--- config.mk ---
export PLATFORM = asap7
export DESIGN_NAME = id_ex_operand_stage
export DESIGN_NICKNAME = d
export VERILOG_FILES = /design/src/rtl/id_ex_operand_stage.sv
export SDC_FILE = /design/constraint.sdc
export NUM_CORES = 1
export LEC_CHECK = 0
export BUFFER_PORTS_ARGS = -buffer_cell BUFx4_ASAP7_75t_R
export CORE_MARGIN = 1.2
export CORE_UTILIZATION = 52
export CORNER = TC
export DETAILED_ROUTE_END_ITERATION = 8
export PLACE_DENSITY = 0.95
export SLEW_MARGIN = 0
export SYNTH_ARGS = -nofsm -noshare
export SYNTH_HDL_FRONTEND = slang
export SYNTH_SLANG_ARGS = --single-unit
--- constraint.sdc ---
# times in ps, capacitances in fF
create_clock -name clk -period 650 [get_ports clk]
set_input_delay 32.5 -clock clk [delete_from_list [all_inputs] [get_ports clk]]
set_output_delay 32.5 -clock clk [all_outputs]
set_load 5 [all_outputs]
--- src/rtl/id_ex_operand_stage.sv ---
// rtl/id_ex_operand_stage.sv - ID->EX operand register with forwarding and load-use hazard detection
//
// Purpose: latches decoded operands/control into the EX slot, supplies the ALU
// with forwarded A/B operands, and stalls decode (inserting a bubble) on a
// load-use hazard.
//
// Optional feature macro: IDEX_FORWARDING_EN
//   defined     : MEM/WB forwarding muxes on both operands (MEM wins over WB).
//   not defined : no forwarding; any in-flight EX writer or MEM writer that a
//                 decoded instruction reads causes a bubble instead.
//
// Ports:
//   clk, reset                          clock, async active-high reset
//   id_valid, id_rs, id_rt, id_uses_rt  decode slot and its source registers
//   id_rs_val, id_rt_val                register-file values for rs/rt
//   id_imm16, id_alusrc, id_sext        immediate and B-operand selection
//   id_af, id_i                         ALU function code / imm-upper flag
//   id_rd, id_regwrite, id_is_load      destination control
//   ex_stall, flush                     hold / squash the EX slot
//   mem_wr_*                            EX/MEM-stage writer (non-load)
//   wb_wr_*                             MEM/WB-stage writer
//   id_stall                            combinational decode hold
//   ex_valid, alu_a, alu_b, alu_af, alu_i, ex_rd, ex_regwrite, ex_is_load
//                                       EX slot outputs to the ALU / later stages

module id_ex_operand_stage #(
  parameter int N  = 32,
  parameter int RA = 5
) (
  input  logic          clk,
  input  logic          reset,
  input  logic          id_valid,
  input  logic [RA-1:0] id_rs,
  input  logic [RA-1:0] id_rt,
  input  logic          id_uses_rt,
  input  logic [N-1:0]  id_rs_val,
  input  logic [N-1:0]  id_rt_val,
  input  logic [15:0]   id_imm16,
  input  logic          id_alusrc,
  input  logic          id_sext,
  input  logic [3:0]    id_af,
  input  logic          id_i,
  input  logic [RA-1:0] id_rd,
  input  logic          id_regwrite,
  input  logic          id_is_load,
  input  logic          ex_stall,
  input  logic          flush,
  input  logic          mem_wr_en,
  input  logic [RA-1:0] mem_wr_addr,
  input  logic [N-1:0]  mem_wr_data,
  input  logic          wb_wr_en,
  input  logic [RA-1:0] wb_wr_addr,
  input  logic [N-1:0]  wb_wr_data,
  output logic          id_stall,
  output logic          ex_valid,
  output logic [N-1:0]  alu_a,
  output logic [N-1:0]  alu_b,
  output logic [3:0]    alu_af,
  output logic          alu_i,
  output logic [RA-1:0] ex_rd,
  output logic          ex_regwrite,
  output logic          ex_is_load
);

  logic          ex_valid_q;
  logic [RA-1:0] rs_q, rt_q, rd_q;
  logic [N-1:0]  rs_val_q, rt_val_q;
  logic [15:0]   imm_q;
  logic          alusrc_q, sext_q, i_q, regwrite_q, is_load_q;
  logic [3:0]    af_q;

  logic [N-1:0]  fwd_rs, fwd_rt, imm_ext;
  logic          hz_load, hz;

  // Does the decoded instruction read register r? Register 0 never counts.
  function automatic logic id_reads(input logic [RA-1:0] r, input logic [RA-1:0] rs,
                                    input logic [RA-1:0] rt, input logic uses_rt);
    return (r != '0) && ((r == rs) || (uses_rt && (r == rt)));
  endfunction

  assign hz_load = ex_valid_q & is_load_q & id_valid & id_reads(rd_q, id_rs, id_rt, id_uses_rt);

`ifdef IDEX_FORWARDING_EN
  // MEM is younger than WB, so it takes precedence on the same address.
  always_comb begin
    fwd_rs = rs_val_q;
    if (rs_q != '0) begin
      if (mem_wr_en && (mem_wr_addr == rs_q))      fwd_rs = mem_wr_data;
      else if (wb_wr_en && (wb_wr_addr == rs_q))   fwd_rs = wb_wr_data;
    end
  end

  always_comb begin
    fwd_rt = rt_val_q;
    if (rt_q != '0) begin
      if (mem_wr_en && (mem_wr_addr == rt_q))      fwd_rt = mem_wr_data;
      else if (wb_wr_en && (wb_wr_addr == rt_q))   fwd_rt = wb_wr_data;
    end
  end

  assign hz = hz_load;
`else
  // Without forwarding, the decoded instruction must wait until every pending
  // producer has reached WB, where the write-through register file covers it.
  logic unused_fwd_inputs;
  assign unused_fwd_inputs = ^{wb_wr_en, wb_wr_addr, wb_wr_data, mem_wr_data};

  assign fwd_rs = rs_val_q;
  assign fwd_rt = rt_val_q;
  assign hz = hz_load
            | (id_valid & ex_valid_q & regwrite_q & id_reads(rd_q, id_rs, id_rt, id_uses_rt))
            | (id_valid & mem_wr_en & id_reads(mem_wr_addr, id_rs, id_rt, id_uses_rt));
`endif

  assign imm_ext = id_ext(imm_q, sext_q);

  function automatic logic [N-1:0] id_ext(input logic [15:0] imm, input logic sext);
    return sext ? {{(N-16){imm[15]}}, imm} : {{(N-16){1'b0}}, imm};
  endfunction

  always_ff @(posedge clk or posedge reset) begin
    if (reset) begin
      ex_valid_q <= 1'b0;
      rs_q       <= '0;
      rt_q       <= '0;
      rd_q       <= '0;
      rs_val_q   <= '0;
      rt_val_q   <= '0;
      imm_q      <= '0;
      alusrc_q   <= 1'b0;
      sext_q     <= 1'b0;
      af_q       <= '0;
      i_q        <= 1'b0;
      regwrite_q <= 1'b0;
      is_load_q  <= 1'b0;
    end else if (flush) begin
      ex_valid_q <= 1'b0;
    end else if (ex_stall) begin
      // Capture forwarded values so a WB result retiring during the stall
      // is not lost once it leaves the pipeline.
      rs_val_q <= fwd_rs;
      rt_val_q <= fwd_rt;
    end else if (hz) begin
      ex_valid_q <= 1'b0;
    end else begin
      ex_valid_q <= id_valid;
      rs_q       <= id_rs;
      rt_q       <= id_rt;
      rd_q       <= id_rd;
      rs_val_q   <= id_rs_val;
      rt_val_q   <= id_rt_val;
      imm_q      <= id_imm16;
      alusrc_q   <= id_alusrc;
      sext_q     <= id_sext;
      af_q       <= id_af;
      i_q        <= id_i;
      regwrite_q <= id_regwrite;
      is_load_q  <= id_is_load;
    end
  end

  assign id_stall    = hz | ex_stall;
  assign ex_valid    = ex_valid_q;
  assign alu_a       = fwd_rs;
  assign alu_b       = alusrc_q ? imm_ext : fwd_rt;
  assign alu_af      = af_q;
  assign alu_i       = i_q;
  assign ex_rd       = rd_q;
  assign ex_regwrite = regwrite_q & ex_valid_q;
  assign ex_is_load  = is_load_q & ex_valid_q;

endmodule
Word level (Yosys, flattened, before mapping)
Cells that the tools add are included.
{"block": "totals", "reg_bits": 95, "in_bits": 186, "output_inout_bits": 78, "word_cells": 45}
{"block": "classes", "eq_ne": 5, "muxes": 5, "bitwise": 15, "reduce_logical": 9}
{"op": "$mux 32", "n": 2}
{"op": "$eq 5x5->1", "n": 4}
{"op": "$reduce_bool 5->1", "n": 2}
{"op": "$and 1x1->1", "n": 9}
{"op": "$logic_and 1x1->1", "n": 4}
{"op": "$mux 1", "n": 3}
{"op": "$not 1->1", "n": 3}
{"op": "$or 1x1->1", "n": 3}
{"op": "$reduce_and 3->1", "n": 1}
{"op": "$logic_or 1x1->1", "n": 2}
{"op": "$ne 2x1->1 const B", "n": 1}

Depth between registers and ports, before layout
Gate-level depths: netlist (run 1).
{"block": "depth", "ltp_word": 10, "depth_mapped": 9, "mapped_depth_nobuf": 6}

Least setup slack after synthesis (run 1)
No wires, ideal clock.
{"block": "synth_timing", "path_type": "reg2reg", "startpoint": "register rd_q[0] (netlist: ex_rd[0])", "endpoint": "register rd_q[4] (netlist: ex_rd[4])", "setup_time_ps": 18.8, "arrival_time_ps": 289.8, "t_required_ps": 631.2, "setup_slack_ps": 341.4, "stages_incl_launch_ff": 9, "n_path_buf": 3, "period_less_slack_ps": 308.6, "path_cell_list": "DFFASRHQNx1 > XOR2x2 > AND5x1 > AO21x1 > AO221x1 > BUFx6f > BUFx6f > BUFx4f > OA21x2"}
{"block": "synth_between", "elab_chain_len": 9, "word_cells_on_any_way": 12, "cone_classes": "eq/ne: 2; bitwise: 5; reduce/logical: 5"}
{"item": "start: declaration", "line": "66", "text": "logic [RA-1:0] rs_q, rt_q, rd_q;"}
{"item": "start signal: assignment", "line": "149", "text": "rd_q <= id_rd;"}
{"item": "$eq 5x5->1", "line": "78", "text": "return (r != '0) && ((r == rs) || (uses_rt && (r == rt)));"}
{"item": "$logic_and 1x1->1", "line": "78"}
{"item": "$logic_or 1x1->1", "line": "78"}
{"item": "$logic_and 1x1->1 (*)", "line": "78"}
{"item": "$and 1x1->1 (on tied branches)", "line": "81, 111"}
{"item": "$or 1x1->1 (*)", "line": "111", "text": "| (id_valid & ex_valid_q & regwrite_q & id_reads(rd_q, id_rs, id_rt, id_uses_rt))"}
{"item": "$or 1x1->1 (*)", "line": "112", "text": "| (id_valid & mem_wr_en & id_reads(mem_wr_addr, id_rs, id_rt, id_uses_rt));"}
{"item": "$not 1->1 (no source line) (*)"}
{"item": "$reduce_and 3->1 (no source line) (*)"}
Mark *: on every way between the ends. The rest lies on a longest branch, timed or not.
A chain may end at the register's enable or synchronous reset.

Worst setup path after layout (run 1)
{"block": "layout_timing", "startpoint": "register rd_q[4] (netlist: ex_rd[4])", "endpoint": "register sext_q"}
{"block": "layout_between", "elab_chain_len": 9, "word_cells_on_any_way": 12, "cone_classes": "eq/ne: 2; bitwise: 5; reduce/logical: 5"}
{"item": "$eq 5x5->1", "line": "78"}
{"item": "$logic_and 1x1->1", "line": "78"}
{"item": "$logic_or 1x1->1", "line": "78"}
{"item": "$logic_and 1x1->1 (*)", "line": "78"}
{"item": "$and 1x1->1 (on tied branches)", "line": "81, 111"}
{"item": "$or 1x1->1 (*)", "line": "111"}
{"item": "$or 1x1->1 (*)", "line": "112"}
{"item": "$not 1->1 (no source line) (*)"}
{"item": "$reduce_and 3->1 (no source line) (*)"}
{"item": "end signal: assignment", "line": "154", "text": "sext_q <= id_sext;"}
{"item": "end: declaration", "line": "69", "text": "logic alusrc_q, sext_q, i_q, regwrite_q, is_load_q;"}
Marks and branches as above.

==> results of run 1 <==
placed cells by master, fill, tap and decap left out, drive strengths merged:
cell       count
OA211          2
AND2           2
AND3           1
AO31           1
XOR2          11
OR5            1
OA21         110
TIEHI         95
OR2            1
BUF          306
AO21          17
AOI21          1
NOR3           1
OAI22          1
AND4           1
NOR2           2
INV           85
AND5           3
XNOR2          8
DFFASRHQN     95
AO221          2
NAND2        112
cell type report:
type,instances,area (um^2)
tie cells,95,4.16
fillers,494,28.4
clock buffers,10,0.991
inverters,79,3.48
multi-input cells,277,27.9
well taps,84,2.45
repair buffers,296,27.7
clock inverters,6,0.554
flip-flops and latches,95,36.0
worst reg2reg max path, delay by kind of cell (launching register included):
kind                   cells  stage delay, ps
flip-flops                 1              85
XOR/XNOR                   1              44
buffers and inverters      1              91
AO/OA/AOI/OAI              3             217
AND/OR/NAND/NOR            1              42
through the flow:
| step | hold slack (ps) | util | cells | power, mW |
|---|---|---|---|---|
| 2_1_floorplan | 27.6 | - | 574 | 0.342 |
| 3_3_place_gp | 51.2 | 0.718 | 827 | 0.406 |
| 3_5_place_dp | 51.6 | 0.718 | 827 | 0.410 |
| 4_1_cts | 5.50 | 0.784 | 942 | 0.510 |
| 5_1_grt | 2.40 | 0.784 | 942 | 0.526 |
| 6_report | 6.45 | 0.784 | 942 | 0.511 |
worst paths after layout:
kind                       slack (ps)      start         end  depth (start not counted)
max                               153   ex_rd[4]      sext_q                          6
min                                 6       id_i       alu_i                          3
max reg2reg                       153   ex_rd[4]      sext_q                          6
min reg2reg                        69  alu_a[10]   alu_a[10]                          2
max in group asynchronous         480      reset  fwd_rt[15]                          5
min in group asynchronous          12      reset   alu_a[12]                          4
Yosys cell counts:
cell type and n:
AND5x1 3, AO221x1 2, NOR2x1 2, INVx1 79, AOI21x1 1, BUFx12f 4, BUFx6f 3, NOR3x1 1
AND3x1 1, OA211x2 2, AO31x2 1, OR2x2 1, NAND2x1 112, XNOR2x2 7, OR5x1 1, BUFx3 2
XNOR2x1 1, BUFx2 11, DFFASRHQNx1 95, OA21x2 110, TIEHIx1 1, XOR2x2 11, AND4x1 1, AND2x2 2
BUFx4f 8, AO21x1 17, OAI22x1 1
metal layers:
layer,track usage,vias to the layer above,part of all wire
M5,0.0512,2,0.067
M7,0,-,0
M4,0.0480,117,0.13
M1,-,2142,-
M3,0.237,519,0.50
M6,0,0,0
M2,0.225,3051,0.30
kinds of logic after synthesis:
kind of cell / count (synthesis) / synth area share
AO/OA/AOI/OAI: 134 / 0.194
AND/OR/NAND/NOR: 124 / 0.156
buffers and inverters: 107 / 0.0968
flip-flops: 95 / 0.509
XOR/XNOR: 19 / 0.0433
other: 1 / 0.000618
power breakdown:
group	switching, mW	leakage (nW)	internal, mW
sequential	0.0211	18.0	0.181
clock	0.0617	1.81	0.0315
combinational	0.104	57.4	0.112
total	0.187	77.2	0.324
state kept, by name, indices dropped and copies added (netlist names):
name and flops:
alu_a 32, fwd_rt 32, imm_q 16, ex_rd 5, alu_af 4, alu_i 1
alusrc_q 1, ex_valid 1, is_load_q 1, regwrite_q 1, sext_q 1
==> metrics.txt, run 1 <==
CP bufs+invs=1; detailed placement HPWL=1.23 mm; Netlist cell types=27; Initial Util=0.537; M4 WL=248 um; first-pass GRT wire length=2.86 mm; VDD IR-drop max=2.21 mV; relative slew slack=0.139; Die W=14.1 um; Max Cap Violations=0; Min Clock Period, post-route=497 ps; worst path cell trace=XOR2x2 > AND5x1 > AO21x1 > AO221x2 > BUFx24 > OA21x2; M3 WL=916 um; DR WL/cell=1.96 um; sequential-to-total area share from yosys stat=0.509; CTS Buf Count=9; Placed Area=94.5 um^2; # port buffers=193; critical path data arrival time=546 ps; hold crit path type=in -> reg; clock skew=6.20 ps; Syn Area/Cell=0.147 um^2; CP max stage delay=105 ps; Residual DRC=0; Post-Syn Instances=480; post-CTS sizing=0; drt pass-1 iters=4; CTS Sinks=95; CP endpoint kind=register; Synth area leader=DFFASRHQNx1; post-route cell area=103 um^2; H-tree depth=3; Worst path slowest cell=AO221x2; setup ws final=153 ps; postcts setup bufs=0; CP Class=reg -> reg; Pins Over Slew Limit=0; chip height=14.1 um; Via density=6.19; CTS tree=built; row count=42; RSZ-0062 raised after global routing=no; dpl ws=201 ps; global route overflow=0; Seq cells post-synth=95; initial DRC count=144; Skew-Pair Late Insertion Delay=68 ps; top-level port count=264; Post-Route Setup TNS=0 ps; outcome=finished clean; Slew @ Worst Pin=275 ps; Final ANT Viol Nets=0; Post-CTS Hold Fix Bufs=99; Yosys warnings=1; Final GP Congestion=0.552; pwr dens=4950 nW/um^2; Max Clock Freq=2010 MHz; Post-Route WL=1.85 mm; largest net degree at the start of global routing=88; Total GRT Usage=0.114; vias post-DR=5831; vias in the first global route=5614; Worst EP required=699 ps; M2 Routed Length=559 um; Core Area=132 um^2; Die ar.=198 um^2; Top delay family on crit path=compound AO/OA/AOI/OAI gates; Area Growth Syn to Fin=45.9%; Ant. Diodes=0; area fraction of the dominant cell type after synthesis=0.509; fraction of layout cells with a size suffix above 1=0.522; maximum buffer depth of the clock tree=2; Final period util=0.764; Final Hold Viols=0; crit start category=register; Leak Pwr=77.2 nW; Final nets=1039; Worst Path Max Fanout=87; root buf cell=BUFx4; netlist area before placement=70.8 um^2; clock slew at reported path FFs=31 ps; top cells by area, synth=DFFASRHQNx1 51%, OA21x2 16%, NAND2x1 14%; endpoints failing setup=0
No activity file was read; power rests on OpenSTA's default activity.
==> run 2, diff against run 1 <==
--- a/config.mk
+++ b/config.mk
@@ -7,10 +7,10 @@
 export LEC_CHECK = 0
 export BUFFER_PORTS_ARGS = -buffer_cell BUFx4_ASAP7_75t_R
 export CORE_MARGIN = 1.2
-export CORE_UTILIZATION = 52
+export CORE_UTILIZATION = 44
 export CORNER = TC
 export DETAILED_ROUTE_END_ITERATION = 8
-export PLACE_DENSITY = 0.95
+export PLACE_DENSITY = 0.89
 export SLEW_MARGIN = 0
 export SYNTH_ARGS = -nofsm -noshare
 export SYNTH_HDL_FRONTEND = slang
==> constraint.sdc (replaced) <==
# times in ps, capacitances in fF
create_clock -name clk -period 450 [get_ports clk]
set_input_delay 22.5 -clock clk [delete_from_list [all_inputs] [get_ports clk]]
set_output_delay 22.5 -clock clk [all_outputs]
set_load 5 [all_outputs]
==> run 2 against run 1 <==
Effect of this change:
- the run now ends with hold timing unresolved
- register-to-register slack lost 100 ps
- wire length is 0.49% lower
- non-clock buffer count grew 95
- sequential share of layout area fell by 2.2 points
- clock skew down 1.1 ps
- via count grew 4.5%
- design area rose by 6.7%
- critical endpoint is now fwd_rt[13]
==> metrics.txt, run 2 (synthesis gave the netlist of run 1 again) <==
vias in the first global route=5908 (was 5614); Total GRT Usage=0.0969 (was 0.114); detailed placement HPWL=1.13 mm (was 1.23 mm); cell count after placement=836 (was 827); DR WL/cell=1.76 um (was 1.96 um); Die W=15.1 um (was 14.1 um); Sw Ratio=0.364 (was 0.366); hold crit path type=in -> async (was in -> reg); VDD IR-drop max=2.19 mV (was 2.21 mV); Core Area=157 um^2 (was 132 um^2); relative slew slack=0.364 (was 0.139); Min Clock Period, post-route=399 ps (was 497 ps); Post-Route Setup TNS=0 ps (unchanged); Non-Filler Instances=1044 (was 942); clock skew=5.11 ps (was 6.20 ps); Leak Pwr=83.3 nW (was 77.2 nW); root buf cell=BUFx4 (unchanged); Final period util=0.888 (was 0.764); # port buffers=193 (unchanged); RSZ-0062 raised after global routing=no (unchanged); register share of total power=0.388 (was 0.395); global route overflow=0 (unchanged); Pins Over Slew Limit=0 (unchanged); failing checks=hold timing; chip height=15.1 um (was 14.1 um); Max Clock Freq=2500 MHz (was 2010 MHz); crit start category=register (unchanged); Final ANT Viol Nets=0 (unchanged); Skew-Pair Late Insertion Delay=66 ps (was 68 ps); Slew @ Worst Pin=203 ps (was 275 ps); Die ar.=227 um^2 (was 198 um^2); first-pass GRT wire length=2.85 mm (was 2.86 mm); Max Cap Violations=0 (unchanged); pwr dens=6800 nW/um^2 (was 4950 nW/um^2); Worst Path Max Fanout=90 (was 87); critical path data arrival time=446 ps (was 546 ps); Worst EP required=497 ps (was 699 ps); Initial Util=0.451 (was 0.537); Residual DRC=0 (unchanged); switching power=0.272 mW (was 0.187 mW); maximum buffer depth of the clock tree=2 (unchanged); Final nets=1134 (was 1039); largest net degree at the start of global routing=96 (was 88); row count=46 (was 42); CTS Buf Count=9 (unchanged); utilization after layout=0.702 (was 0.784); Comb pwr share=0.434 (was 0.423); CP Class=reg -> reg (unchanged); most frequent cells in the layout=202 x BUFx4, 193 x BUFx2, 112 x NAND2x1, 110 x OA21x2 (was 202 x BUFx4, 112 x NAND2x1, 110 x OA21x2, 100 x BUFx2); worst hold slack=-0.874 ps (was 6.45 ps); endpoints failing setup=0 (unchanged); Final GP Congestion=0.561 (was 0.552); H-tree depth=3 (unchanged); Post-Route WL=1.84 mm (was 1.85 mm); CTS tree=built (unchanged); Via density=5.84 (was 6.19); Cell Int Power=0.476 mW (was 0.324 mW); post-CTS sizing=0 (unchanged); Ant. Diodes=0 (unchanged); clock slew at reported path FFs=29 ps (was 31 ps); initial DRC count=104 (was 144); CP endpoint kind=register (unchanged); top-level port count=264 (unchanged); Final Hold Viols=3 (was 0); Area Growth Syn to Fin=55.7% (was 45.9%); vias post-DR=6096 (was 5831); outcome=finished, violations left (was finished clean); FILL cells=665 (was 494); most common cell after layout, fill and taps aside=BUFx4 (unchanged); clock power share=0.178 (was 0.182); fraction of layout cells with a size suffix above 1=0.569 (was 0.522); Reg2Reg Depth=7 (was 6); CTS Sinks=95 (unchanged); drt pass-1 iters=3 (was 4)
run 2: changes by cell type in the layout (fill, tap and decap cells not counted), sizes merged:
cell / change
BUF: +94
run 2: power by group through the flow:
stage / clock network, mW / registers (mW) / logic, mW
after floorplan: 0 / 0.295 / 0.199
after global placement: 0 / 0.296 / 0.291
after detailed placement: 0 / 0.297 / 0.293
after CTS: 0.134 / 0.290 / 0.319
after global routing: 0.141 / 0.293 / 0.337
final: 0.133 / 0.291 / 0.325
run 2: through the flow:
step	setup WS, ps	area (um^2)	total power [mW]
CTS	98.8	109	0.743
global placement	104	94.6	0.587
floorplan	141	74.9	0.494
global route	72.3	110	0.771
detailed placement	86.4	94.6	0.590
finish	50.6	110	0.749
run 2: worst max-delay path, stage by stage (launching register included):
cell	delay (ps)
DFFASRHQNx1	82
AND5x1	49
INVx1	9
OA211x2	37
AO221x2	42
BUFx10	36
NAND2x1	37
OA21x2	28
run 2: final cells by class:
class | instances | area [um^2] | area share
multi-input cells | 277 | 27.9 | 0.253
clock inverters | 6 | 0.569 | 0.00516
flip-flops and latches | 95 | 36.0 | 0.327
clock buffers | 9 | 0.919 | 0.00834
repair buffers | 391 | 34.5 | 0.313
inverters | 79 | 3.48 | 0.0316
tie cells | 95 | 4.16 | 0.0377
well taps | 92 | 2.68 | 0.0243
run 2: repair_timing:
| item | 4_1_cts | 5_1_grt |
|---|---|---|
| hold endpoints to repair | 95 | 11 |
| setup buffers | 0 | 0 |
| hold buffers | 172 | 21 |
run 2: layer usage:
| metal | part of all wire | routed length [um] | GRT usage |
|---|---|---|---|
| M2 | 0.31 | 569 | 0.188 |
| M3 | 0.49 | 910 | 0.198 |
| M4 | 0.12 | 224 | 0.0426 |
| M5 | 0.073 | 134 | 0.0464 |
| M6 | 0 | 0 | 0 |
| M7 | 0 | 0 | 0 |
run 2: final timing paths:
| path | startpoint | endpoint | slack (ps) |
|---|---|---|---|
| setup / recovery | ex_rd[1] | fwd_rt[13] | 51 |
| hold / removal | reset | alu_a[28] | -0.9 |
| setup reg to reg | ex_rd[1] | fwd_rt[13] | 51 |
| hold reg to reg | alu_a[4] | alu_a[4] | 69 |
| max in group asynchronous | reset | fwd_rt[24] | 397 |
| min in group clk | id_imm16[10] | imm_q[10] | 14 |
==> run 3, diff against run 2 <==
--- a/config.mk
+++ b/config.mk
@@ -9,6 +9,7 @@
 export CORE_MARGIN = 1.2
 export CORE_UTILIZATION = 44
 export CORNER = TC
+export CTS_BUF_LIST = BUFx16f_ASAP7_75t_R
 export DETAILED_ROUTE_END_ITERATION = 8
 export PLACE_DENSITY = 0.89
 export SLEW_MARGIN = 0
==> run 3 against run 2 <==
Effect of this change:
- count of clock-buffer cells in the layout stayed put
- clock skew is 0.65 ps lower
- clock power is 86% higher
- highest routed layer unchanged
- critical path type unchanged
- hold slack better by 4.9 ps
- non-clock buffer count is 192 lower
- critical path depth stayed put
- total power is 11% higher
- the flow now finishes without violations
- combinational power is 10% lower
- utilization is 7.7 points lower
- sequential power hardly changed
==> metrics.txt, run 3 (synthesis gave the netlist of run 1 again) <==
chip height=15.1 um (unchanged); top-level port count=264 (unchanged); total power=0.834 mW (was 0.749 mW); utilization after layout=0.625 (was 0.702); Ant. Diodes=0 (unchanged); Max Clock Freq=2550 MHz (was 2500 MHz); vias in the first global route=4866 (was 5908); Final GP Congestion=0.561 (unchanged); RSZ-0062 raised after global routing=no (unchanged); area of the multi-input gates=27.9 um^2 (unchanged); Cell Int Power=0.559 mW (was 0.476 mW); CTS Sinks=95 (unchanged); Comb pwr share=0.351 (was 0.434); VDD IR-drop max=3.27 mV (was 2.19 mV); switching power=0.274 mW (was 0.272 mW); largest net degree at the start of global routing=96 (unchanged); Final nets=942 (was 1134); relative slew slack=0.343 (was 0.364); Pins Over Slew Limit=0 (unchanged); Sw Ratio=0.329 (was 0.364); postcts setup bufs=0 (unchanged); vias post-DR=5033 (was 6096); Residual DRC=0 (unchanged); Final period util=0.872 (was 0.888); first-pass GRT wire length=2.36 mm (was 2.85 mm); Final Hold Viols=0 (was 3); setup ws final=57.8 ps (was 50.6 ps); Initial Util=0.451 (unchanged); most frequent cells in the layout=193 x BUFx4, 112 x NAND2x1, 110 x OA21x2, 95 x DFFASRHQNx1, 95 x TIEHIx1 (was 202 x BUFx4, 193 x BUFx2, 112 x NAND2x1, 110 x OA21x2); Post-Route Setup TNS=0 ps (unchanged); detailed placement HPWL=1.13 mm (unchanged); Max Cap Violations=0 (unchanged); crit start category=register (unchanged); CP endpoint kind=register (unchanged); FILL cells=794 (was 665); Worst Path Max Fanout=90 (unchanged); root buf cell=BUFx16f (was BUFx4); CTS Buf Count=9 (unchanged); most common cell after layout, fill and taps aside=BUFx4 (unchanged); drt pass-1 iters=3 (unchanged); maximum buffer depth of the clock tree=2 (unchanged); Area Growth Syn to Fin=38.7% (was 55.7%); Final ANT Viol Nets=0 (unchanged); Total GRT Usage=0.0800 (was 0.0969); Leak Pwr=73.7 nW (was 83.3 nW); outcome=finished clean (was finished, violations left); Slew @ Worst Pin=210 ps (was 203 ps); Die W=15.1 um (unchanged); pwr dens=8490 nW/um^2 (was 6800 nW/um^2); M4 WL=195 um (was 224 um); clock skew=4.46 ps (was 5.11 ps); Min Clock Period, post-route=392 ps (was 399 ps); critical path data arrival time=420 ps (was 446 ps); Via density=5.91 (was 5.84); M2 Routed Length=501 um (was 569 um); Die ar.=227 um^2 (unchanged); Core Area=157 um^2 (unchanged); DR WL/cell=1.73 um (was 1.76 um); global route overflow=0 (unchanged); clock slew at reported path FFs=13 ps (was 29 ps); initial DRC count=112 (was 104); dpl ws=86.4 ps (unchanged); CTS tree=built (unchanged); Post-Route WL=1.48 mm (was 1.84 mm); CP Class=reg -> reg (unchanged); H-tree depth=3 (unchanged); M3 WL=626 um (was 910 um); endpoints failing setup=0 (unchanged); Worst EP required=478 ps (was 497 ps); clock power share=0.298 (was 0.178); fraction of layout cells with a size suffix above 1=0.461 (was 0.569); hold crit path type=in -> reg (was in -> async); Skew-Pair Late Insertion Delay=48 ps (was 66 ps); FF/Latch Area=36.0 um^2 (unchanged); row count=46 (unchanged); # port buffers=193 (unchanged); register share of total power=0.351 (was 0.388)
## run 3: per-layer routing
metal / track usage / up-vias / part of all wire
M3: 0.140 / 321 / 0.42
M4: 0.0471 / 121 / 0.13
M5: 0.0504 / 0 / 0.10
M1: - / 1947 / -
M6: 0 / 0 / 0
M2: 0.162 / 2644 / 0.34
M7: 0 / - / 0
## run 3: stage by stage
step | hold WS, ps | cell area, um^2 | cells
final | 4.03 | 98.2 | 852
after global routing | 2.26 | 98.2 | 852
after CTS | 2.37 | 98.2 | 852
after detailed placement | 42.8 | 94.6 | 836
after global placement | 42.6 | 94.6 | 836
after floorplan | 17.6 | 74.9 | 574
## run 3: cell type report
| cell class | count | share of cell area |
|---|---|---|
| Multi-Input combinational cell | 277 | 0.284 |
| Inverter | 79 | 0.0355 |
| Clock buffer | 9 | 0.0294 |
| Clock inverter | 6 | 0.00579 |
| Timing Repair Buffer | 199 | 0.209 |
| Sequential cell | 95 | 0.367 |
| Tie cell | 95 | 0.0423 |
| Tap cell | 92 | 0.0273 |
## run 3: critical path: stages, from the launching register on
cell and delay, ps:
DFFASRHQNx1 76, AND5x1 48, INVx1 9, OA211x2 37
AO221x2 42, BUFx10 36, NAND2x1 35, OA21x2 27
## run 3: worst paths after layout
| kind | start | slack, ps | endpoint | cells past startpoint |
|---|---|---|---|---|
| max | ex_rd[1] | 58 | imm_q[6] | 7 |
| min | id_rs_val[17] | 4 | alu_a[17] | 2 |
| max reg2reg | ex_rd[1] | 58 | imm_q[6] | 7 |
| min reg2reg | alu_a[4] | 70 | alu_a[4] | 2 |
| max in group asynchronous | reset | 367 | fwd_rt[13] | 3 |
| min in group asynchronous | reset | 8 | alu_a[30] | 3 |
## run 3: what timing repair did
| action | CTS | global route |
|---|---|---|
| hold buffers | 1 | 0 |
| endpoints found under the hold margin | 1 | 0 |
| gates resized for setup | 0 | 0 |
## run 3: power by group through the flow
stage	registers [mW]	logic, mW	clock network [mW]
after floorplan	0.295	0.199	0
after global placement	0.296	0.291	0
after detailed placement	0.297	0.293	0
after CTS	0.293	0.294	0.251
after global routing	0.295	0.304	0.259
final	0.293	0.292	0.248
